The PDK used here is IHP SG13G2 with a modified .lib file: the timing, capacitance and power values were changed, while the .lef, .gds and wire RC files are unchanged. All results below are for the modified .lib, and differ from what the original PDK gives.

**src/rtl/pc_fetch_unit.sv**
```systemverilog
// Program counter and fetch sequencer for the MIPS datapath.
// Issues sequential fetch addresses, applies JR/J/branch redirects and flushes IF/ID after each redirect.
module pc_fetch_unit #(
    parameter logic [31:0] RESET_PC = 32'h0000_0000
) (
    input  logic        clk,
    input  logic        reset,
    input  logic        imem_ready,
    input  logic        stall,
    input  logic        branch_taken,
    input  logic [31:0] imm_ext,
    input  logic [31:0] id_pc_plus4,
    input  logic        jump,
    input  logic [25:0] jump_index,
    input  logic        jr,
    input  logic [31:0] jr_target,
    output logic [31:0] pc,
    output logic [31:0] pc_plus4,
    output logic [31:0] branch_target,
    output logic        fetch_valid,
    output logic        flush,
    output logic        misaligned
);

    typedef enum logic [1:0] {
        ST_INIT     = 2'd0,
        ST_FETCH    = 2'd1,
        ST_REDIRECT = 2'd2
    } state_t;

    state_t      state_q, state_d;
    logic [31:0] pc_q, pc_d;
    logic        misaligned_q, misaligned_d;

    logic [31:0] jump_target;
    logic [31:0] jr_target_aligned;
    logic [31:0] redirect_target;
    logic        redirect;

    // The top two immediate bits fall off the end of the word shift.
    logic unused_imm_hi;
    assign unused_imm_hi = ^imm_ext[31:30];

    assign pc_plus4          = pc_q + 32'd4;
    assign branch_target     = id_pc_plus4 + {imm_ext[29:0], 2'b00};
    assign jump_target       = {id_pc_plus4[31:28], jump_index, 2'b00};
    assign jr_target_aligned = {jr_target[31:2], 2'b00};
    assign redirect          = jr | jump | branch_taken;

    always_comb begin
        redirect_target = branch_target;
        if (jr) begin
            redirect_target = jr_target_aligned;
        end else if (jump) begin
            redirect_target = jump_target;
        end
    end

    // NOTE: every output of this block gets a default first, so no path leaves a latch behind.
    always_comb begin
        state_d      = state_q;
        pc_d         = pc_q;
        misaligned_d = misaligned_q;
        fetch_valid  = 1'b0;
        flush        = 1'b0;
        case (state_q)
            ST_INIT: begin
                state_d = ST_FETCH;
            end
            ST_FETCH: begin
                fetch_valid = imem_ready & ~stall;
                if (!stall) begin
                    if (redirect) begin
                        pc_d    = redirect_target;
                        state_d = ST_REDIRECT;
                        if (jr && (jr_target[1:0] != 2'b00)) begin
                            misaligned_d = 1'b1;
                        end
                    end else if (imem_ready) begin
                        pc_d = pc_plus4;
                    end
                end
            end
            ST_REDIRECT: begin
                // Redirect inputs here belong to the instruction being squashed.
                flush   = 1'b1;
                state_d = ST_FETCH;
            end
            default: begin
                state_d = ST_INIT;
            end
        endcase
    end

    // NOTE: non-blocking assignments keep every flop sampling pre-edge values, whatever the block order.
    always_ff @(posedge clk or posedge reset) begin
        if (reset) begin
            state_q      <= ST_INIT;
            pc_q         <= RESET_PC;
            misaligned_q <= 1'b0;
        end else begin
            state_q      <= state_d;
            pc_q         <= pc_d;
            misaligned_q <= misaligned_d;
        end
    end

    assign pc         = pc_q;
    assign misaligned = misaligned_q;

endmodule

```
**config.mk**
```make
export PLATFORM = ihp-sg13g2
export DESIGN_NAME = pc_fetch_unit
export DESIGN_NICKNAME = d
export VERILOG_FILES = /design/src/rtl/pc_fetch_unit.sv
export SDC_FILE = /design/constraint.sdc
export NUM_CORES = 1
export LEC_CHECK = 0
export ABC_AREA = 1
export BUFFER_PORTS_ARGS = -buffer_cell sg13g2_buf_2
export CORE_MARGIN = 17
export CORE_UTILIZATION = 53
export DETAILED_ROUTE_END_ITERATION = 7
export LIB_FILES = /design/modified/sg13g2_stdcell_typ_1p20V_25C.lib
export MAX_ROUTING_LAYER = Metal4
export PLACE_DENSITY = 0.92
export SLEW_MARGIN = 20
export SYNTH_ARGS = -nofsm -noshare
export SYNTH_HDL_FRONTEND = slang
export SYNTH_SLANG_ARGS = --single-unit
```
**constraint.sdc**
```tcl
create_clock -name clk -period 10.25 [get_ports clk]
set_input_delay 1.025 -clock clk [delete_from_list [all_inputs] [get_ports clk]]
set_output_delay 1.025 -clock clk [all_outputs]
set_load 0.01 [all_outputs]
```
**ihp-sg13g2_excerpts/config.mk**
```make
# Excerpt of ihp-sg13g2/config.mk
# A value set with ?= is a default, which the design's own settings replace.
export DONT_USE_CELLS += \
sg13g2_lgcp_1 \
sg13g2_sighold \
sg13g2_slgcp_1 \
sg13g2_dfrbp_2
export CORE_MARGIN ?= 17.5
export PLACE_DENSITY ?= 0.65
export MIN_ROUTING_LAYER    ?= Metal2
export MAX_ROUTING_LAYER    ?= Metal5
```
**ihp-sg13g2_excerpts/tech.lef**
```lef
# Excerpt of ihp-sg13g2/lef/sg13g2_tech.lef
LAYER Metal1
  TYPE ROUTING ;
  DIRECTION HORIZONTAL ;
  PITCH 0.42 ;
  WIDTH 0.16 ;
END Metal1
LAYER Metal2
  TYPE ROUTING ;
  DIRECTION VERTICAL ;
  PITCH 0.48 ;
  WIDTH 0.20 ;
END Metal2
LAYER Metal3
  TYPE ROUTING ;
  DIRECTION HORIZONTAL ;
  PITCH 0.42 ;
  WIDTH 0.20 ;
END Metal3
LAYER Metal4
  TYPE ROUTING ;
  DIRECTION VERTICAL ;
  PITCH 0.48 ;
  WIDTH 0.20 ;
END Metal4
LAYER Metal5
  TYPE ROUTING ;
  DIRECTION HORIZONTAL ;
  PITCH 0.42 ;
  WIDTH 0.20 ;
END Metal5
# Excerpt of ihp-sg13g2/lef/sg13g2_stdcell.lef
SITE CoreSite
  CLASS CORE ;
  SIZE 0.48 BY 3.78 ;
END CoreSite
```
**ihp-sg13g2_excerpts/setRC.tcl**
```tcl
# Excerpt of ihp-sg13g2/setRC.tcl
# Resistance in kohm and capacitance in pF, per um of wire. Final timing uses extracted values instead.
set_layer_rc -layer Metal2 -resistance 2.53519E-03 -capacitance 1.69121E-04
set_layer_rc -layer Metal3 -resistance 1.54329E-03 -capacitance 1.82832E-04
set_layer_rc -layer Metal4 -resistance 6.31424E-04 -capacitance 1.66454E-04
set_layer_rc -layer Metal5 -resistance 6.84051E-04 -capacitance 8.57431E-05
set_wire_rc -signal -resistance 2.07259E-03 -capacitance 1.73072E-04
set_wire_rc -clock -resistance 2.48603E-03 -capacitance 1.44812E-04
```
**ihp-sg13g2_excerpts/modified/cells.lib**
```liberty
/* modified .lib: these are not the original PDK's values */
/* Excerpt of the modified library that the flow read. It holds, for a selection of cell families,
   the type with the most total area after synthesis of run 1. Some cells of the worst setup path
   after synthesis of run 1 are included. Some of that path's arcs have their delay table, with only
   the index points near the path's slews and loads. Of an arc's conditions, only those that set its
   delay on the path are kept. Further tables are examples, with their first few index points only.
   Everything else is left out. */
/* /design/modified/sg13g2_stdcell_typ_1p20V_25C.lib (modified) */
library (sg13g2_stdcell_typ_1p20V_25C) {
  delay_model : table_lookup;
  capacitive_load_unit (1,pf);
  leakage_power_unit : "1pW";
  time_unit : "1ns";
  voltage_unit : "1V";
  nom_voltage : 1.2;
  power_lut_template (POWER_7x7ds1) {
    variable_1 : input_transition_time;
    variable_2 : total_output_net_capacitance;
  }
  lu_table_template (TIMING_DELAY_7x7ds1) {
    variable_1 : input_net_transition;
    variable_2 : total_output_net_capacitance;
  }
  power_lut_template (passive_POWER_7x1ds1) {
    variable_1 : input_transition_time;
  }
  cell (sg13g2_a21oi_1) {
    area : 9.072;
    cell_leakage_power : 165.992;
    pin (Y) {
      direction : "output";
      function : "!((A1*A2)+B1)";
      timing () {
        related_pin : "A1";
        timing_sense : negative_unate;
        timing_type : combinational;
        cell_rise (TIMING_DELAY_7x7ds1) {
          index_1 ("0.0186, 0.0966");
          index_2 ("0.001, 0.0234");
          values ( \
            "0.0445647, 0.169768", \
            "0.0690154, 0.200604" \
          );
        }
      }
      internal_power () {
        related_pin : "B1";
        rise_power (POWER_7x7ds1) {
          index_1 ("0.0186, 0.0966, 0.174");
          index_2 ("0.001, 0.0234, 0.039");
          values ( \
            "0.0025355, 0.00304138, 0.00299471", \
            "0.00246829, 0.00276001, 0.00281431", \
            "0.0026424, 0.00267346, 0.00274074" \
          );
        }
      }
    }
    pin (A1) {
      direction : "input";
      capacitance : 0.00301392;
    }
    pin (A2) {
      direction : "input";
      capacitance : 0.00304949;
    }
    pin (B1) {
      direction : "input";
      capacitance : 0.00287829;
    }
  }
  cell (sg13g2_and2_1) {
    area : 9.072;
    cell_leakage_power : 138.986;
    pin (X) {
      direction : "output";
      function : "(A*B)";
      timing () {
        related_pin : "A";
        timing_sense : positive_unate;
        timing_type : combinational;
        cell_rise (TIMING_DELAY_7x7ds1) {
          index_1 ("0.0186, 0.0966, 0.174");
          index_2 ("0.001, 0.0234");
          values ( \
            "0.0828719, 0.168853", \
            "0.123109, 0.210306", \
            "0.149514, 0.237744" \
          );
        }
      }
    }
    pin (A) {
      direction : "input";
      capacitance : 0.0021866;
    }
    pin (B) {
      direction : "input";
      capacitance : 0.00218106;
    }
  }
  cell (sg13g2_buf_1) {
    area : 7.2576;
    cell_leakage_power : 159.96;
    pin (X) {
      direction : "output";
      function : "A";
      timing () {
        related_pin : "A";
        timing_sense : positive_unate;
        timing_type : combinational;
        cell_rise (TIMING_DELAY_7x7ds1) {
          index_1 ("0.0186, 0.0966, 0.174");
          index_2 ("0.001, 0.0234, 0.039");
          values ( \
            "0.0631201, 0.14645, 0.201792", \
            "0.105377, 0.18952, 0.244951", \
            "0.131811, 0.216889, 0.272216" \
          );
        }
      }
    }
    pin (A) {
      direction : "input";
      capacitance : 0.00269343;
    }
  }
  cell (sg13g2_dfrbpq_1) {
    area : 48.9888;
    cell_leakage_power : 597.304;
    pin (Q) {
      direction : "output";
      function : "IQ";
      timing () {
        related_pin : "CLK";
        timing_sense : non_unate;
        timing_type : rising_edge;
        cell_rise (TIMING_DELAY_7x7ds1) {
          index_1 ("0.0186, 0.0966, 0.174");
          index_2 ("0.0234, 0.039, 0.0648");
          values ( \
            "0.332334, 0.397308, 0.505113", \
            "0.389553, 0.454701, 0.561969", \
            "0.427875, 0.493007, 0.600258" \
          );
        }
      }
    }
    pin (CLK) {
      direction : "input";
      capacitance : 0.00299125;
      internal_power () {
        rise_power (passive_POWER_7x1ds1) {
          index_1 ("0.0186, 0.0966, 0.174");
          values ( \
            "0.00751182, 0.00724914, 0.00726709" \
          );
        }
      }
    }
    pin (D) {
      direction : "input";
      capacitance : 0.00153319;
    }
    pin (RESET_B) {
      direction : "input";
      capacitance : 0.00549359;
    }
    ff (IQ,IQN) {
      clear : "RESET_B'";
      clocked_on : "CLK";
      next_state : "D";
    }
  }
  cell (sg13g2_inv_1) {
    area : 5.4432;
    cell_leakage_power : 88.2045;
    pin (Y) {
      direction : "output";
      function : "!(A)";
      timing () {
        related_pin : "A";
        timing_sense : negative_unate;
        timing_type : combinational;
        cell_rise (TIMING_DELAY_7x7ds1) {
          index_1 ("0.0186, 0.0966, 0.174");
          index_2 ("0.001, 0.0234");
          values ( \
            "0.0265285, 0.109517", \
            "0.0513851, 0.164319", \
            "0.0638025, 0.207729" \
          );
        }
      }
    }
    pin (A) {
      direction : "input";
      capacitance : 0.00321154;
    }
  }
  cell (sg13g2_nand2_1) {
    area : 7.2576;
    cell_leakage_power : 140.555;
    pin (Y) {
      direction : "output";
      function : "!(A*B)";
    }
    pin (A) {
      direction : "input";
      capacitance : 0.00279935;
    }
    pin (B) {
      direction : "input";
      capacitance : 0.00288878;
    }
  }
  cell (sg13g2_nand2_2) {
    area : 10.8864;
    pin (Y) {
      direction : "output";
      function : "!(A*B)";
      timing () {
        related_pin : "A";
        timing_sense : negative_unate;
        timing_type : combinational;
        cell_fall (TIMING_DELAY_7x7ds1) {
          index_1 ("0.0966, 0.174");
          index_2 ("0.001, 0.0468");
          values ( \
            "0.0608302, 0.212356", \
            "0.0755743, 0.257304" \
          );
        }
      }
    }
    pin (A) {
      direction : "input";
      capacitance : 0.00542387;
    }
    pin (B) {
      direction : "input";
      capacitance : 0.00554174;
    }
  }
  cell (sg13g2_nand3_1) {
    area : 9.072;
    pin (Y) {
      direction : "output";
      function : "!(A*B*C)";
      timing () {
        related_pin : "A";
        timing_sense : negative_unate;
        timing_type : combinational;
        cell_fall (TIMING_DELAY_7x7ds1) {
          index_1 ("0.0966, 0.174");
          index_2 ("0.001, 0.0234, 0.039");
          values ( \
            "0.0867757, 0.271351, 0.388343", \
            "0.107042, 0.315411, 0.434718" \
          );
        }
      }
    }
    pin (A) {
      direction : "input";
      capacitance : 0.00279338;
    }
    pin (B) {
      direction : "input";
      capacitance : 0.00291921;
    }
    pin (C) {
      direction : "input";
      capacitance : 0.00288979;
    }
  }
  cell (sg13g2_nand4_1) {
    area : 10.8864;
    pin (Y) {
      direction : "output";
      function : "!(A*B*C*D)";
      timing () {
        related_pin : "A";
        timing_sense : negative_unate;
        timing_type : combinational;
        cell_fall (TIMING_DELAY_7x7ds1) {
          index_1 ("0.174, 0.3294");
          index_2 ("0.001, 0.0234, 0.039");
          values ( \
            "0.127129, 0.378431, 0.533104", \
            "0.160081, 0.45353, 0.615897" \
          );
        }
      }
    }
    pin (A) {
      direction : "input";
      capacitance : 0.0027849;
    }
    pin (B) {
      direction : "input";
      capacitance : 0.00292003;
    }
    pin (C) {
      direction : "input";
      capacitance : 0.0029382;
    }
    pin (D) {
      direction : "input";
      capacitance : 0.00290936;
    }
  }
  cell (sg13g2_nor2_1) {
    area : 7.2576;
    cell_leakage_power : 89.5574;
    pin (Y) {
      direction : "output";
      function : "!(A+B)";
    }
    pin (A) {
      direction : "input";
      capacitance : 0.00304068;
    }
    pin (B) {
      direction : "input";
      capacitance : 0.00291906;
    }
  }
  cell (sg13g2_nor2b_2) {
    area : 12.7008;
    pin (Y) {
      direction : "output";
      function : "!(A+!B_N)";
      timing () {
        related_pin : "A";
        timing_sense : negative_unate;
        timing_type : combinational;
        cell_rise (TIMING_DELAY_7x7ds1) {
          index_1 ("0.0186, 0.0966, 0.174, 0.3294");
          index_2 ("0.001, 0.0468");
          values ( \
            "0.0451612, 0.245369", \
            "0.0754188, 0.297297", \
            "0.0907037, 0.346658", \
            "0.111943, 0.431686" \
          );
        }
      }
    }
    pin (A) {
      direction : "input";
      capacitance : 0.00567165;
    }
    pin (B_N) {
      direction : "input";
      capacitance : 0.00268047;
    }
  }
  cell (sg13g2_o21ai_1) {
    area : 9.072;
    cell_leakage_power : 126.64;
    pin (Y) {
      direction : "output";
      function : "!((A1+A2)*B1)";
      timing () {
        related_pin : "A1";
        timing_sense : negative_unate;
        timing_type : combinational;
        cell_rise (TIMING_DELAY_7x7ds1) {
          index_1 ("0.0186, 0.0966");
          index_2 ("0.001, 0.0234, 0.039");
          values ( \
            "0.0695152, 0.232572, 0.344223", \
            "0.0991622, 0.266273, 0.378219" \
          );
        }
      }
      internal_power () {
        related_pin : "B1";
        rise_power (POWER_7x7ds1) {
          index_1 ("0.0186, 0.0966");
          index_2 ("0.001, 0.0234, 0.039");
          values ( \
            "0.00141543, 0.00184466, 0.00183829", \
            "0.00128725, 0.0016474, 0.00167997" \
          );
        }
      }
    }
    pin (A1) {
      direction : "input";
      capacitance : 0.00310183;
    }
    pin (A2) {
      direction : "input";
      capacitance : 0.00307335;
    }
    pin (B1) {
      direction : "input";
      capacitance : 0.00295286;
    }
  }
  cell (sg13g2_or2_1) {
    area : 9.072;
    cell_leakage_power : 203.364;
    pin (X) {
      direction : "output";
      function : "(A+B)";
      timing () {
        related_pin : "A";
        timing_sense : positive_unate;
        timing_type : combinational;
        cell_rise (TIMING_DELAY_7x7ds1) {
          index_1 ("0.0186, 0.0966");
          index_2 ("0.001, 0.0234, 0.039");
          values ( \
            "0.0822954, 0.178618, 0.24203", \
            "0.136554, 0.233641, 0.29713" \
          );
        }
      }
    }
    pin (A) {
      direction : "input";
      capacitance : 0.00234531;
    }
    pin (B) {
      direction : "input";
      capacitance : 0.00218226;
    }
  }
  cell (sg13g2_xnor2_1) {
    area : 14.5152;
    pin (Y) {
      direction : "output";
      function : "!(A^B)";
      timing () {
        related_pin : "B";
        timing_sense : positive_unate;
        timing_type : combinational;
        when : "A";
        cell_fall (TIMING_DELAY_7x7ds1) {
          index_1 ("0.0186, 0.0966, 0.174");
          index_2 ("0.001, 0.0234, 0.039");
          values ( \
            "0.0877667, 0.199092, 0.276711", \
            "0.126829, 0.241098, 0.318985", \
            "0.152193, 0.267873, 0.345733" \
          );
        }
      }
    }
    pin (A) {
      direction : "input";
      capacitance : 0.00646506;
    }
    pin (B) {
      direction : "input";
      capacitance : 0.00585156;
    }
  }
  cell (sg13g2_xor2_1) {
    area : 14.5152;
    cell_leakage_power : 293.859;
    pin (X) {
      direction : "output";
      function : "(A^B)";
    }
    pin (A) {
      direction : "input";
      capacitance : 0.00660706;
    }
    pin (B) {
      direction : "input";
      capacitance : 0.00590595;
    }
  }
}
```
(results with the modified .lib)
; ---- Word-level counts from Yosys, hierarchy flattened
; Cells that the tools add are included.
[classes]
eq_ne = 4
mux = 9
n_addsub = 2
n_bitwise = 4
n_reduce_logical = 8
[ops]
columns = operator, count
row1 = 32-bit 2-to-1 mux, 4
row2 = "32-bit by 3-bit adder with 32-bit output, second input constant", 1
row3 = 32-bit adder, 1
row4 = 2-bit 2-to-1 mux, 2
row5 = "2-bit != test, second input constant", 2
row6 = 2-bit one-hot mux with 2 select lines, 1
row7 = 4-bit AND reduction, 1
row8 = 2-bit nonzero test, 2
row9 = 3-bit AND reduction, 1
row10 = "2-bit by 1-bit == test with 1-bit output, second input constant", 1
row11 = "2-bit == test, second input constant", 1
row12 = 2-bit logical NOT, 1
row13 = 1-bit 2-to-1 mux, 2
row14 = 1-bit bitwise OR, 2
row15 = 2-bit AND reduction, 1
row16 = 2-bit OR reduction, 1
row17 = 1-bit bitwise AND, 1
row18 = 1-bit logical AND, 1
row19 = 1-bit inverter, 1
[word_totals]
in_bits = 129
ff_bits = 35
wordCells = 30
output_inout_bits = 99

; ---- Logic depth before layout (Yosys ltp)
; Gate-level depths: netlist of run 1.
[logic_depth]
ltp_word = 5
ltp_mapped = 28

; ---- Worst setup path before layout of run 1
; No wires, ideal clock.
[synth_path]
path_type = reg2out
startpoint = register pc_q[2], in the netlist pc[2]
endpoint = output port pc_plus4[31]
required_ns = 9.225
path_buffers = 0
slack_ns = 5.741
stages_incl_launch_ff = 27
arrival_ns = 3.484
path_cell_list = dfrbpq_1 nand4_1 nor2b_2 nand2_2 nor2b_2 nand2_2 nor2b_2 nand2_2 nor2b_2 nand2_2 nor2b_2 nand2_2 nor2b_2 nand2_2 nor2_2 nand2_2 nor2b_2 nand2_2 nor2b_2 nand2_2 nor2b_2 nand2_2 nor2b_2 nand2_2 nor2b_2 nand3_1 xnor2_1
[synth_via]
elab_chain_cells = 1
[synth_lines]
columns = item, line_no
row1 = "start, declared", 32  ; logic [31:0] pc_q, pc_d;
row2 = "start signal, assigned", 103  ; pc_q <= pc_d;
row3 = 32-bit by 3-bit adder with 32-bit output, 44  ; assign pc_plus4 = pc_q + 32'd4;
row4 = "end, declared", 18  ; output logic [31:0] pc_plus4,
; No other way between the ends.

; ---- Worst setup path after layout of run 1
; Ends and elaborated chain as after synthesis.

; ---- Cells and area after synthesis of run 1, for the excerpt's cell types
[synth_cells_by_type]
columns = cell_type, count, area_um2
row1 = dfrbpq_1, 35, 1714.6
row2 = o21ai_1, 79, 716.7
row3 = a21oi_1, 76, 689.5
row4 = nand2_1, 86, 624.2
row5 = inv_1, 87, 473.6
row6 = xor2_1, 30, 435.5
row7 = xnor2_1, 29, 420.9
row8 = nor2_1, 56, 406.4
row9 = buf_1, 30, 217.7
row10 = nor2b_2, 11, 139.7
row11 = nand2_2, 11, 119.8
row12 = nand3_1, 10, 90.7
row13 = and2_1, 4, 36.3
row14 = nand4_1, 1, 10.9
row15 = or2_1, 1, 9.1
row16 = other types (9), 68, 774.6
row17 = all cells, 614, 6880.1

; ---- Slew, load and delay along the worst setup path after synthesis of run 1
; No wires, ideal clock.
[synth_launch]
path_type = reg2out
launch_clk_at_ns = 0.0000
[synth_arcs]
columns = cell_type, arc, edge_in_out, input_slew_ns, fanout, load_cap_pF, cell_delay_ns
row1 = dfrbpq_1, CLK->Q, rise->rise, 0.0000, 7, 0.0313, 0.3516
row2 = nand4_1, A->Y, rise->fall, 0.2021, 2, 0.0113, 0.2526
row3 = nor2b_2, A->Y, fall->rise, 0.2261, 2, 0.0115, 0.1615
row4 = nand2_2, A->Y, rise->fall, 0.1412, 2, 0.0113, 0.1075
row5 = nor2b_2, A->Y, fall->rise, 0.0820, 2, 0.0115, 0.1198
row6 = nand2_2, A->Y, rise->fall, 0.1105, 2, 0.0113, 0.0989
row7 = nor2b_2, A->Y, fall->rise, 0.0772, 2, 0.0115, 0.1176
row8 = nand2_2, A->Y, rise->fall, 0.1094, 2, 0.0113, 0.0986
row9 = nor2b_2, A->Y, fall->rise, 0.0772, 2, 0.0115, 0.1176
row10 = nand2_2, A->Y, rise->fall, 0.1094, 2, 0.0113, 0.0986
row11 = nor2b_2, A->Y, fall->rise, 0.0772, 2, 0.0115, 0.1176
row12 = nand2_2, A->Y, rise->fall, 0.1094, 2, 0.0113, 0.0986
row13 = [... 3 more ...], --, --, --, --, --, --
row14 = nand2_2, A->Y, rise->fall, 0.1085, 2, 0.0113, 0.0984
row15 = nor2b_2, A->Y, fall->rise, 0.0772, 2, 0.0115, 0.1176
row16 = nand2_2, A->Y, rise->fall, 0.1094, 2, 0.0113, 0.0986
row17 = nor2b_2, A->Y, fall->rise, 0.0772, 2, 0.0115, 0.1176
row18 = nand2_2, A->Y, rise->fall, 0.1094, 2, 0.0113, 0.0986
row19 = nor2b_2, A->Y, fall->rise, 0.0772, 2, 0.0115, 0.1176
row20 = nand2_2, A->Y, rise->fall, 0.1094, 2, 0.0113, 0.0986
row21 = nor2b_2, A->Y, fall->rise, 0.0772, 2, 0.0115, 0.1176
row22 = nand2_2, A->Y, rise->fall, 0.1094, 2, 0.0113, 0.0986
row23 = nor2b_2, A->Y, fall->rise, 0.0772, 3, 0.0117, 0.1183
row24 = nand3_1, A->Y, rise->fall, 0.1102, 1, 0.0058, 0.1310
row25 = xnor2_1, B->Y, fall->fall, 0.1116, 2, 0.0130, 0.1933
[synth_path_end]
arrival_ns = 3.4842
required_ns = 9.2250
slack_ns = 5.7408

(results with the modified .lib)
==> results of run 1 <==
[cells by family (layout without fill, tap and decap cells)]
logic type	after synthesis	in the layout	synth area share, %
buffers and inverters	118	364	10.2
XOR/XNOR	59	59	12.4
AO/OA/AOI/OAI	187	187	26.9
flip-flops	35	35	24.9
AND/OR/NAND/NOR	215	215	25.6
[routing by layer]
layer / vias to the layer above / track usage, % / routed length, um
Metal3: 272 / 18.9 / 8600
Metal2: 2329 / 35.5 / 11400
Metal1: 2517 / - / -
Metal5: - / - / 0
Metal4: 0 / 0.295 / 1490
[layout by cell type, fill, tap and decap left out, types with 4 or more instances in the layout]
cell / synthesis / routed
sg13g2_nand2b_1: 22 / 22
sg13g2_buf_4: 0 / 9
sg13g2_nor2b_2: 11 / 11
sg13g2_a21oi_1: 76 / 76
sg13g2_buf_2: 1 / 230
sg13g2_nand3_1: 10 / 10
sg13g2_dfrbpq_1: 35 / 35
sg13g2_and2_1: 4 / 4
sg13g2_xor2_1: 30 / 30
sg13g2_nor2_1: 56 / 56
sg13g2_nand2_1: 86 / 86
sg13g2_o21ai_1: 79 / 79
sg13g2_xnor2_1: 29 / 29
sg13g2_nor2b_1: 10 / 10
sg13g2_nand2_2: 11 / 11
sg13g2_inv_1: 87 / 87
sg13g2_buf_1: 30 / 38
sg13g2_a221oi_1: 23 / 23
sg13g2_a21o_1: 6 / 6
[how the worst max path moves through the flow]
| stage | depth (start not counted) | slack (ns) | endpoint | startpoint |
|---|---|---|---|---|
| global route | 27 | 4.39 | pc_plus4[30] | pc[2]$_DFFE_PP0P_ |
| floorplan | 26 | 5.74 | pc_plus4[31] | pc[2]$_DFFE_PP0P_ |
| detailed placement | 21 | 5.01 | branch_target[31] | id_pc_plus4[2] |
| CTS | 27 | 4.82 | pc_plus4[31] | pc[2]$_DFFE_PP0P_ |
| global placement | 21 | 5.18 | branch_target[31] | id_pc_plus4[2] |
| finish | 27 | 4.78 | pc_plus4[31] | pc[2]$_DFFE_PP0P_ |
[final cells by class]
class | instances | area, um^2
Fill cell | 654 | 3270
Timing Repair Buffer | 263 | 2320
Multi-Input combinational cell | 461 | 4470
Clock buffer | 14 | 176
Inverter | 87 | 474
Sequential cell | 35 | 1710
[flip-flops by register name, summed over array words and instances, names as in the netlist]
name / flops
misaligned: 1
pc: 32
state_q: 2
[metrics by stage]
step / setup slack (ns) / util, % / area (um^2)
after floorplan: 5.74 / - / 6880
after global placement: 5.18 / 72.2 / 8970
after detailed placement: 5.01 / 72.2 / 8970
after CTS: 4.82 / 73.7 / 9150
after global routing: 4.39 / 73.7 / 9150
final: 4.78 / 73.7 / 9150
[power by group through the flow]
stage                     Combinational [W]  Sequential (W)  Clock (W)
after floorplan                    0.000129        0.000201          0
after global placement             0.000270        0.000196          0
after detailed placement           0.000280        0.000199          0
after CTS                          0.000281        0.000198  0.0000818
after global routing               0.000308        0.000203  0.0000876
final                              0.000281        0.000198  0.0000812
[worst max-delay path, stage by stage, from the launching register on]
cell and delay, ns:
sg13g2_dfrbpq_1 0.41, sg13g2_nand4_1 0.27, sg13g2_nor2b_2 0.20, sg13g2_nand2_2 0.12, sg13g2_nor2b_2 0.15, sg13g2_nand2_2 0.11, sg13g2_nor2b_2 0.13, sg13g2_nand2_2 0.11
sg13g2_nor2b_2 0.13, sg13g2_nand2_2 0.11, sg13g2_nor2b_2 0.13, sg13g2_nand2_2 0.12, sg13g2_nor2b_2 0.14, sg13g2_nand2_2 0.11, sg13g2_nor2_2 0.14, sg13g2_nand2_2 0.11
sg13g2_nor2b_2 0.13, sg13g2_nand2_2 0.11, sg13g2_nor2b_2 0.13, sg13g2_nand2_2 0.11, sg13g2_nor2b_2 0.13, sg13g2_nand2_2 0.12, sg13g2_nor2b_2 0.14, sg13g2_nand2_2 0.11
sg13g2_nor2b_2 0.15, sg13g2_nand3_1 0.16, sg13g2_xnor2_1 0.16, sg13g2_buf_2 0.16
==> impl_metrics.prom, run 1 <==
# TYPE chip_impl_metric gauge
chip_impl_info{name="result_of_the_run",value="completed"} 1
chip_impl_metric{name="wl",unit="um"} 21500
chip_impl_metric{name="share_seq_of_total_power",unit="%"} 35.4
chip_impl_metric{name="timing.setup.tns",unit="ns"} 0
chip_impl_metric{name="ctsHtreeMaxLevel",unit=""} 3
chip_impl_metric{name="floorplan.rows",unit=""} 29
chip_impl_metric{name="grt_pass1_wl",unit="um"} 33200
chip_impl_info{name="critical_path.reg2reg.endpoint",value="pc[30]$_DFFE_PP0P_"} 1
chip_impl_info{name="launch_instance_of_the_worst_register_to_register_path",value="pc[2]$_DFFE_PP0P_"} 1
chip_impl_metric{name="cts_sinks",unit=""} 35
chip_impl_metric{name="internal_dissipation",unit="W"} 0.000337
chip_impl_metric{name="total_grt_usage",unit="%"} 18.3
chip_impl_metric{name="gate_count_after_technology_mapping",unit=""} 614
chip_impl_metric{name="antenna_left",unit=""} 0
chip_impl_metric{name="boundaryPins",unit=""} 228
chip_impl_metric{name="synth_seq_area_share",unit="%"} 24.9
chip_impl_info{name="hold_path_startpoint",value="state_q[0]$_DFFE_PP0P_"} 1
chip_impl_metric{name="power-per-cell-area",unit="nW/um^2"} 61.2
chip_impl_metric{name="final_max_slew_violation_count",unit=""} 0
chip_impl_metric{name="fmax",unit="MHz"} 183
chip_impl_metric{name="cp.required",unit="ns"} 9.23
chip_impl_info{name="rsz0062_at_grt",value="no"} 1
chip_impl_metric{name="vias",unit=""} 5118
chip_impl_metric{name="hold_buffers",unit=""} 0
chip_impl_metric{name="drive_above_1_share",unit="%"} 30.5
chip_impl_metric{name="timing.reg2reg.worst_path_depth",unit=""} 28
chip_impl_metric{name="place.detailed.instances",unit=""} 846
chip_impl_metric{name="clock_power_share",unit="%"} 14.5
chip_impl_metric{name="final.hold.worst_slack",unit="ns"} 0.452
chip_impl_metric{name="syn-num-nets",unit=""} 743
chip_impl_metric{name="cts_setup_buffers",unit=""} 0
chip_impl_metric{name="tap-cell-count",unit=""} 0
chip_impl_info{name="area_contributors_post_synth",value="sg13g2_dfrbpq_1, sg13g2_o21ai_1, sg13g2_a21oi_1"} 1
chip_impl_metric{name="grt_pass1_vias",unit=""} 4987
chip_impl_metric{name="detail_route.wl_per_cell",unit="um"} 24.9
chip_impl_metric{name="leakage",unit="nW"} 291
chip_impl_info{name="ys.flop_type",value="sg13g2_dfrbpq_1"} 1
chip_impl_metric{name="drt_iter0_drc",unit=""} 396
chip_impl_metric{name="worst_skew_pair.late_latency",unit="ns"} 0.31
chip_impl_info{name="hp-class",value="reg -> reg"} 1
chip_impl_metric{name="synth.avg_cell_area",unit="um^2"} 11.2
chip_impl_metric{name="postSynthRegisterBits",unit=""} 35
chip_impl_metric{name="yosysWarningCount",unit=""} 1
chip_impl_metric{name="timing.final.hold_violations",unit=""} 0
chip_impl_metric{name="drv.max_cap_violation_count",unit=""} 0
chip_impl_metric{name="vias_per_cell",unit=""} 5.95
chip_impl_metric{name="final_cells",unit=""} 860
chip_impl_metric{name="cts_inserted_buffers",unit=""} 9
chip_impl_info{name="startpoint_to_endpoint_class_of_the_critical_path",value="reg -> out"} 1
chip_impl_metric{name="reg2reg_slack",unit="ns"} 5.89
chip_impl_info{name="startpoint_type",value="register"} 1
chip_impl_metric{name="mappedNetlistArea",unit="um^2"} 6880
chip_impl_metric{name="chipHeight",unit="um"} 148
chip_impl_metric{name="fp.coreArea",unit="um^2"} 12400
chip_impl_metric{name="irDropWorstVdd",unit="uV"} 1650
chip_impl_metric{name="post_cts.resized_instances",unit=""} 0
chip_impl_metric{name="timing_worst_slew_pin_value",unit="ns"} 0.699
chip_impl_metric{name="post_route_fraction_of_the_period_consumed_by_the_critical_path",unit="%"} 53.3
chip_impl_metric{name="die_w",unit="um"} 148
chip_impl_metric{name="final_nets",unit=""} 986
chip_impl_metric{name="antenna_found_initial",unit=""} 0
chip_impl_metric{name="clk_path_buf_depth",unit=""} 2
chip_impl_metric{name="timing.max_slew.rel_slack",unit="%"} 72.1
chip_impl_metric{name="fraction_of_post_synthesis_cell_area_in_the_top_cell_type_by_area",unit="%"} 24.9
chip_impl_metric{name="p_sw",unit="W"} 0.000223
chip_impl_metric{name="layout_min_cycle_time",unit="ns"} 5.47
chip_impl_metric{name="pins_over_their_fanout_limit",unit=""} 0
chip_impl_metric{name="io_buffer_count",unit=""} 225
chip_impl_metric{name="diodes",unit=""} 0
chip_impl_info{name="tritoncts",value="built"} 1
chip_impl_metric{name="grt_remaining_overflow",unit=""} 0
chip_impl_metric{name="arrival",unit="ns"} 4.44
chip_impl_metric{name="fp.dieArea",unit="um^2"} 21900
chip_impl_metric{name="comb_power_share",unit="%"} 50.1
chip_impl_metric{name="floorplan.initialDensity",unit="%"} 55.4
chip_impl_metric{name="netlist-cell-type-count",unit=""} 24
chip_impl_info{name="cts.root.buffer_cell",value="sg13g2_buf_4"} 1
chip_impl_metric{name="post-route-drc-count",unit=""} 0
chip_impl_metric{name="report.power.total",unit="W"} 0.000560
chip_impl_metric{name="timing.critical_path.fanout_max",unit=""} 7
chip_impl_info{name="min_to",value="state_q[0]$_DFFE_PP0P_"} 1
chip_impl_metric{name="switching_share",unit="%"} 39.8
chip_impl_metric{name="hold-path-cell-count",unit=""} 1
chip_impl_metric{name="largest_net_degree_at_the_start_of_global_routing",unit=""} 9
chip_impl_info{name="yosys-top-cells-count",value="sg13g2_inv_1, sg13g2_nand2_1, sg13g2_o21ai_1, sg13g2_a21oi_1, sg13g2_nor2_1"} 1
chip_impl_metric{name="dp_hpwl",unit="um"} 18600
chip_impl_metric{name="area_growth",unit="%"} 32.9
chip_impl_info{name="endpoint_kind",value="output pin"} 1
chip_impl_metric{name="gpl.final_weighted_congestion",unit=""} 0.756
chip_impl_metric{name="finalSetupViolCount",unit=""} 0
chip_impl_metric{name="drtPass1Iterations",unit=""} 5
chip_impl_metric{name="clkSlewWorstSetupHoldPaths",unit="ns"} 0.06
chip_impl_info{name="yosys.cell_count.top_type",value="sg13g2_inv_1"} 1
chip_impl_info{name="yosys.area.top_type",value="sg13g2_dfrbpq_1"} 1
chip_impl_metric{name="fin_skew",unit="ns"} 0.00812
No activity file was read; power rests on OpenSTA's default activity.
==> run 2, diff against run 1 <==
CORE_UTILIZATION = 49   (was 53)
PLACE_DENSITY = 0.86   (was 0.92)
clock period = 5.7 ns   (was 10.25 ns; I/O delays follow)
(results with the modified .lib)
==> impl_metrics.prom, run 2 (same netlist as run 1, synthesis figures left out) <==
# TYPE chip_impl_metric gauge
chip_impl_metric{name="final.hold.worst_slack",unit="ns"} 0.437
chip_impl_metric{name="final_max_slew_violation_count",unit=""} 0
chip_impl_metric{name="timing.critical_path.fanout_max",unit=""} 7
chip_impl_metric{name="cts_inserted_buffers",unit=""} 9
chip_impl_info{name="most_frequent_cells_in_the_layout",value="sg13g2_buf_2, sg13g2_inv_1, sg13g2_nand2_1"} 1
chip_impl_metric{name="largest_net_degree_at_the_start_of_global_routing",unit=""} 9
chip_impl_metric{name="cpPeakStageDelay",unit="ns"} 0.40
chip_impl_metric{name="grt_pass1_wl",unit="um"} 31800
chip_impl_metric{name="fmax",unit="MHz"} 203
chip_impl_metric{name="irDropWorstVdd",unit="uV"} 2210
chip_impl_info{name="cts.root.buffer_cell",value="sg13g2_buf_4"} 1
chip_impl_metric{name="antenna_found_initial",unit=""} 0
chip_impl_metric{name="layout_min_cycle_time",unit="ns"} 4.91
chip_impl_metric{name="fp.dieArea",unit="um^2"} 23300
chip_impl_metric{name="hold_buffers",unit=""} 0
chip_impl_metric{name="drt_iter0_drc",unit=""} 276
chip_impl_metric{name="floorplan.initialDensity",unit="%"} 51.4
chip_impl_metric{name="seq_cell_area",unit="um^2"} 1710
chip_impl_metric{name="post_cts.resized_instances",unit=""} 0
chip_impl_metric{name="timing.max_slew.rel_slack",unit="%"} 77.1
chip_impl_info{name="worst_path_max_delay_cell",value="sg13g2_dfrbpq_1"} 1
chip_impl_metric{name="worstPathBufferInverterCount",unit=""} 1
chip_impl_info{name="startpoint_type",value="register"} 1
chip_impl_metric{name="place.detailed.instances",unit=""} 845
chip_impl_metric{name="wl",unit="um"} 20900
chip_impl_metric{name="largest_reg_flops",unit=""} 32
chip_impl_info{name="rsz0062_at_grt",value="no"} 1
chip_impl_metric{name="antenna_left",unit=""} 0
chip_impl_info{name="endpoint_kind",value="output pin"} 1
chip_impl_metric{name="boundaryPins",unit=""} 228
chip_impl_info{name="hp-class",value="reg -> reg"} 1
chip_impl_metric{name="vias",unit=""} 4913
chip_impl_metric{name="dp_hpwl",unit="um"} 18100
chip_impl_metric{name="grt_remaining_overflow",unit=""} 0
chip_impl_metric{name="power-per-cell-area",unit="nW/um^2"} 110
chip_impl_metric{name="die_w",unit="um"} 152
chip_impl_metric{name="ctsHtreeMaxLevel",unit=""} 3
chip_impl_metric{name="cts_setup_buffers",unit=""} 0
chip_impl_metric{name="tap-cell-count",unit=""} 0
chip_impl_metric{name="timing_worst_slew_pin_value",unit="ns"} 0.574
chip_impl_metric{name="fin_skew",unit="ns"} 0.0106
chip_impl_metric{name="post-route-drc-count",unit=""} 0
chip_impl_metric{name="timing.setup.tns",unit="ns"} 0
chip_impl_metric{name="final_cells",unit=""} 859
chip_impl_metric{name="post_route_fraction_of_the_period_consumed_by_the_critical_path",unit="%"} 86.2
chip_impl_metric{name="io_buffer_count",unit=""} 225
chip_impl_metric{name="total_grt_usage",unit="%"} 16.3
chip_impl_metric{name="floorplan.rows",unit=""} 30
chip_impl_metric{name="clkSlewWorstSetupHoldPaths",unit="ns"} 0.06
chip_impl_metric{name="clk_path_buf_depth",unit=""} 2
chip_impl_metric{name="timing.final.hold_violations",unit=""} 0
chip_impl_metric{name="multi_input_area",unit="um^2"} 4470
chip_impl_metric{name="fill_cells",unit=""} 741
chip_impl_metric{name="detail_route.wl_per_cell",unit="um"} 24.4
chip_impl_info{name="startpoint_to_endpoint_class_of_the_critical_path",value="reg -> out"} 1
chip_impl_metric{name="vias_per_cell",unit=""} 5.72
chip_impl_metric{name="chipHeight",unit="um"} 152
chip_impl_metric{name="final_nets",unit=""} 985
chip_impl_metric{name="finalSetupViolCount",unit=""} 0
chip_impl_metric{name="drtPass1Iterations",unit=""} 4
chip_impl_metric{name="area_growth",unit="%"} 32.8
chip_impl_info{name="result_of_the_run",value="completed"} 1
chip_impl_metric{name="diodes",unit=""} 0
chip_impl_metric{name="leakage",unit="nW"} 347
chip_impl_info{name="critPathTopFamily",value="simple AND/OR/NAND/NOR gates"} 1
chip_impl_metric{name="worst_skew_pair.late_latency",unit="ns"} 0.31
chip_impl_info{name="tritoncts",value="built"} 1
chip_impl_metric{name="cp.required",unit="ns"} 5.13
chip_impl_metric{name="fp.coreArea",unit="um^2"} 13400
chip_impl_metric{name="arrival",unit="ns"} 4.34
chip_impl_metric{name="gpl.final_weighted_congestion",unit=""} 0.728
chip_impl_info{name="most_common_library_cell_in_the_layout_ignoring_fill_and_taps",value="sg13g2_buf_2"} 1
chip_impl_metric{name="drv.max_cap_violation_count",unit=""} 0
chip_impl_metric{name="drive_above_1_share",unit="%"} 30.5
chip_impl_metric{name="cts_sinks",unit=""} 35
chip_impl_metric{name="pins_over_their_fanout_limit",unit=""} 0
chip_impl_metric{name="grt_pass1_vias",unit=""} 4821
run 2: cell count changes in the layout (fill, tap and decap cells not counted), sizes merged:
cell	previous run	this run
buf	277	276
run 2: power by group:
part	switching [W]	internal, W
combinational	0.000272	0.000232
clock	0.0000671	0.0000802
sequential	0.0000610	0.000294
total	0.000400	0.000606
run 2: worst min-delay path, stage by stage, from the launching register on:
cell             delay [ns]
sg13g2_dfrbpq_1        0.29
sg13g2_inv_1           0.05
sg13g2_o21ai_1         0.05
run 2: per-stage QoR:
step / power (W) / area [um^2] / setup WS [ns] / util, %
floorplan: 0.000595 / 6880 / 1.65 / -
global placement: 0.000842 / 8960 / 1.32 / 66.9
detailed placement: 0.000859 / 8960 / 1.17 / 66.9
CTS: 0.00101 / 9140 / 0.787 / 68.3
global route: 0.00107 / 9140 / 0.368 / 68.3
finish: 0.00101 / 9140 / 0.786 / 68.3
run 2: path summary, 6_finish.rpt:
path                                        startpoint  slack [ns]                endpoint  cells after the start
worst min-delay path            misaligned$_DFFE_PP0P_        0.44  misaligned$_DFFE_PP0P_                      2
worst max-delay path                 pc[2]$_DFFE_PP0P_        0.79            pc_plus4[31]                     27
max in group asynchronous                        reset        4.03      pc[15]$_DFFE_PP0P_                      5
worst min register to register  misaligned$_DFFE_PP0P_        0.44  misaligned$_DFFE_PP0P_                      2
min in group asynchronous                        reset        0.73       pc[1]$_DFFE_PP0P_                      2
worst max register to register       pc[2]$_DFFE_PP0P_        1.43      pc[31]$_DFFE_PP0P_                     28
run 2: layout make-up:
cell class	count	area share, %
flip-flops and latches	35	18.8
multi-input cells	461	48.9
repair buffers	262	25.3
clock buffers	14	1.93
inverters	87	5.18
run 2: routing by layer:
layer   wire, um  global-route usage [%]  vias to the layer above
Metal3      8890                    17.7                      166
Metal1         -                       -                     2502
Metal5         0                       -                        -
Metal4      1010                   0.254                        0
Metal2     11000                    30.5                     2245
==> run 3, diff against run 2 <==
==> constraint.sdc (replaced) <==
create_clock -name clk -period 5.7 [get_ports clk]
set_input_delay 0 -clock clk [delete_from_list [all_inputs] [get_ports clk]]
set_output_delay 0 -clock clk [all_outputs]
set_load 0.01 [all_outputs]
(results with the modified .lib)
==> impl_metrics.prom, run 3 (same netlist as run 1, synthesis figures left out) <==
# TYPE chip_impl_metric gauge
chip_impl_metric{name="cts_sinks",unit=""} 35
chip_impl_metric{name="timing.max_slew.rel_slack",unit="%"} 75.9
chip_impl_metric{name="clkSlewWorstSetupHoldPaths",unit="ns"} 0.05
chip_impl_metric{name="share_seq_of_total_power",unit="%"} 35.0
chip_impl_metric{name="wl",unit="um"} 22000
chip_impl_metric{name="grt_pass1_wl",unit="um"} 33500
chip_impl_metric{name="grt_remaining_overflow",unit=""} 0
chip_impl_metric{name="post-route-drc-count",unit=""} 0
chip_impl_metric{name="comb_power_share",unit="%"} 50.7
chip_impl_metric{name="ctsHtreeMaxLevel",unit=""} 3
chip_impl_metric{name="cts_inserted_buffers",unit=""} 9
chip_impl_metric{name="arrival",unit="ns"} 4.48
chip_impl_metric{name="place.detailed.instances",unit=""} 844
chip_impl_metric{name="drv.max_cap_violation_count",unit=""} 0
chip_impl_metric{name="final_design_area_no_fill",unit="um^2"} 9490
chip_impl_metric{name="final_cells",unit=""} 880
chip_impl_metric{name="utilization_of_the_core_after_routing",unit="%"} 70.9
chip_impl_metric{name="fin_skew",unit="ns"} 0.00840
chip_impl_metric{name="switching_share",unit="%"} 39.7
chip_impl_info{name="launch_instance_of_the_worst_register_to_register_path",value="pc[2]$_DFFE_PP0P_"} 1
chip_impl_metric{name="fmax",unit="MHz"} 223
chip_impl_metric{name="final_max_slew_violation_count",unit=""} 0
chip_impl_metric{name="drt_iter0_drc",unit=""} 356
chip_impl_metric{name="place_area",unit="um^2"} 8960
chip_impl_metric{name="gpl.final_weighted_congestion",unit=""} 0.730
chip_impl_metric{name="largest_reg_flops",unit=""} 32
chip_impl_metric{name="antenna_found_initial",unit=""} 0
chip_impl_info{name="most_frequent_cells_in_the_layout",value="sg13g2_buf_2, sg13g2_inv_1, sg13g2_nand2_1"} 1
chip_impl_metric{name="timing.final.hold_violations",unit=""} 0
chip_impl_metric{name="diodes",unit=""} 0
chip_impl_metric{name="drtPass1Iterations",unit=""} 4
chip_impl_metric{name="area_growth",unit="%"} 37.9
chip_impl_metric{name="post_route_fraction_of_the_period_consumed_by_the_critical_path",unit="%"} 78.5
chip_impl_metric{name="detail_route.wl_per_cell",unit="um"} 25.0
chip_impl_metric{name="timing.setup.tns",unit="ns"} 0
chip_impl_info{name="hp-class",value="in -> reg"} 1
chip_impl_info{name="timing.critical_path.from",value="pc[2]$_DFFE_PP0P_"} 1
chip_impl_metric{name="antenna_left",unit=""} 0
chip_impl_info{name="most_common_library_cell_in_the_layout_ignoring_fill_and_taps",value="sg13g2_buf_2"} 1
chip_impl_metric{name="boundaryPins",unit=""} 228
chip_impl_metric{name="irDropWorstVdd",unit="uV"} 1790
chip_impl_metric{name="total_grt_usage",unit="%"} 17.2
chip_impl_metric{name="floorplan.rows",unit=""} 30
chip_impl_info{name="startpoint_type",value="register"} 1
chip_impl_metric{name="setup_ws_final",unit="ns"} 1.22
chip_impl_info{name="tritoncts",value="built"} 1
chip_impl_info{name="startpoint_to_endpoint_class_of_the_critical_path",value="reg -> out"} 1
chip_impl_metric{name="post_cts.resized_instances",unit=""} 0
chip_impl_metric{name="timing.critical_path.fanout_max",unit=""} 7
chip_impl_metric{name="cts_setup_buffers",unit=""} 0
chip_impl_metric{name="die_w",unit="um"} 152
chip_impl_metric{name="clk_path_buf_depth",unit=""} 2
chip_impl_metric{name="finalSetupViolCount",unit=""} 0
chip_impl_metric{name="vias",unit=""} 5054
chip_impl_metric{name="dp_hpwl",unit="um"} 18300
chip_impl_metric{name="wl_metal2",unit="um"} 11800
chip_impl_metric{name="fill_cells",unit=""} 687
chip_impl_info{name="endpoint_kind",value="output pin"} 1
chip_impl_metric{name="io_buffer_count",unit=""} 225
chip_impl_info{name="result_of_the_run",value="completed"} 1
chip_impl_info{name="rsz0062_at_grt",value="no"} 1
chip_impl_metric{name="layout_min_cycle_time",unit="ns"} 4.48
chip_impl_metric{name="wl_metal3",unit="um"} 8920
chip_impl_info{name="hold_path_startpoint",value="jr_target[17]"} 1
chip_impl_metric{name="pre_cts_slack",unit="ns"} 1.47
chip_impl_metric{name="pins_over_their_fanout_limit",unit=""} 0
chip_impl_metric{name="fp.coreArea",unit="um^2"} 13400
chip_impl_metric{name="p_sw",unit="W"} 0.000404
chip_impl_metric{name="clock_power_share",unit="%"} 14.3
chip_impl_metric{name="worst_skew_pair.late_latency",unit="ns"} 0.31
chip_impl_metric{name="power-per-cell-area",unit="nW/um^2"} 107
chip_impl_metric{name="fp.dieArea",unit="um^2"} 23300
chip_impl_metric{name="routed-wl-metal4",unit="um"} 1320
chip_impl_metric{name="chipHeight",unit="um"} 152
chip_impl_metric{name="internal_dissipation",unit="W"} 0.000614
chip_impl_metric{name="grt_pass1_vias",unit=""} 5059
chip_impl_metric{name="leakage",unit="nW"} 343
chip_impl_metric{name="cp.required",unit="ns"} 5.70
chip_impl_info{name="cts.root.buffer_cell",value="sg13g2_buf_4"} 1
chip_impl_metric{name="largest_net_degree_at_the_start_of_global_routing",unit=""} 9
chip_impl_metric{name="drive_above_1_share",unit="%"} 29.8
chip_impl_metric{name="timing_worst_slew_pin_value",unit="ns"} 0.605
chip_impl_metric{name="final_nets",unit=""} 1006
chip_impl_metric{name="floorplan.initialDensity",unit="%"} 51.4
chip_impl_metric{name="tap-cell-count",unit=""} 0
chip_impl_metric{name="vias_per_cell",unit=""} 5.74
run 3: cell count changes in the layout (fill, tap and decap cells not counted), sizes merged:
cell | before | now
buf | 276 | 275
dlygate4sd3 | 0 | 22
run 3: what timing repair did:
item	4_1_cts	5_1_grt
setup endpoints to repair	0	0
hold buffers	22	0
hold endpoints to repair	19	0
run 3: critical path, stage by stage (launching register included):
cell             delay, ns
sg13g2_dfrbpq_1       0.40
sg13g2_nand4_1        0.28
sg13g2_nor2b_2        0.20
sg13g2_nand2_2        0.13
sg13g2_nor2b_2        0.14
sg13g2_nand2_2        0.11
sg13g2_nor2b_2        0.13
sg13g2_nand2_2        0.11
sg13g2_nor2b_2        0.14
sg13g2_nand2_2        0.13
sg13g2_nor2b_2        0.14
sg13g2_nand2_2        0.11
sg13g2_nor2b_2        0.14
sg13g2_nand2_2        0.11
sg13g2_nor2_2         0.13
sg13g2_nand2_2        0.11
sg13g2_nor2b_2        0.13
sg13g2_nand2_2        0.11
sg13g2_nor2b_2        0.14
sg13g2_nand2_2        0.11
sg13g2_nor2b_2        0.14
sg13g2_nand2_2        0.11
sg13g2_nor2b_2        0.14
sg13g2_nand2_2        0.11
sg13g2_nor2b_2        0.15
sg13g2_nand3_1        0.17
sg13g2_xnor2_1        0.17
sg13g2_buf_2          0.16
run 3: power by group through the flow:
| stage | sequential, W | combinational [W] | clock (W) |
|---|---|---|---|
| 3_3_place_gp | 0.000352 | 0.000488 | 0 |
| 2_1_floorplan | 0.000362 | 0.000233 | 0 |
| 3_5_place_dp | 0.000359 | 0.000501 | 0 |
| 4_1_cts | 0.000356 | 0.000513 | 0.000146 |
| 5_1_grt | 0.000365 | 0.000564 | 0.000157 |
| 6_report | 0.000357 | 0.000516 | 0.000145 |
run 3: area by class of cell:
type / instances / area [um^2] / area share, %
multi-input combinational: 461 / 4470 / 47.0
sequential: 35 / 1710 / 18.1
inverter: 87 / 474 / 4.99
clock buffer: 14 / 176 / 1.85
timing repair buffer: 283 / 2660 / 28.0
run 3: worst paths after layout:
kind / to / depth (start not counted) / slack (ns)
min reg2reg: state_q[0]$_DFFE_PP0P_ / 1 / 0.44
max in group asynchronous: pc[18]$_DFFE_PP0P_ / 4 / 4.79
min in group asynchronous: pc[4]$_DFFE_PP0P_ / 2 / 0.20
min: pc[17]$_DFFE_PP0P_ / 3 / 0.01
max reg2reg: pc[31]$_DFFE_PP0P_ / 28 / 1.30
max: pc_plus4[31] / 27 / 1.22
run 3: metrics by stage:
| step | hold slack (ns) | power, W |
|---|---|---|
| finish | 0.0123 | 0.00102 |
| global route | 0.000566 | 0.00108 |
| CTS | 0.000555 | 0.00102 |
| detailed placement | 0.183 | 0.000859 |
| global placement | 0.184 | 0.000840 |
| floorplan | 0.0850 | 0.000595 |
run 3: per-layer routing:
layer	vias up	part of all wire (%)	track usage, %
Metal1	2548	-	-
Metal2	2300	53	32.9
Metal3	206	41	17.8
Metal4	0	6.0	0.763
Metal5	-	0	-
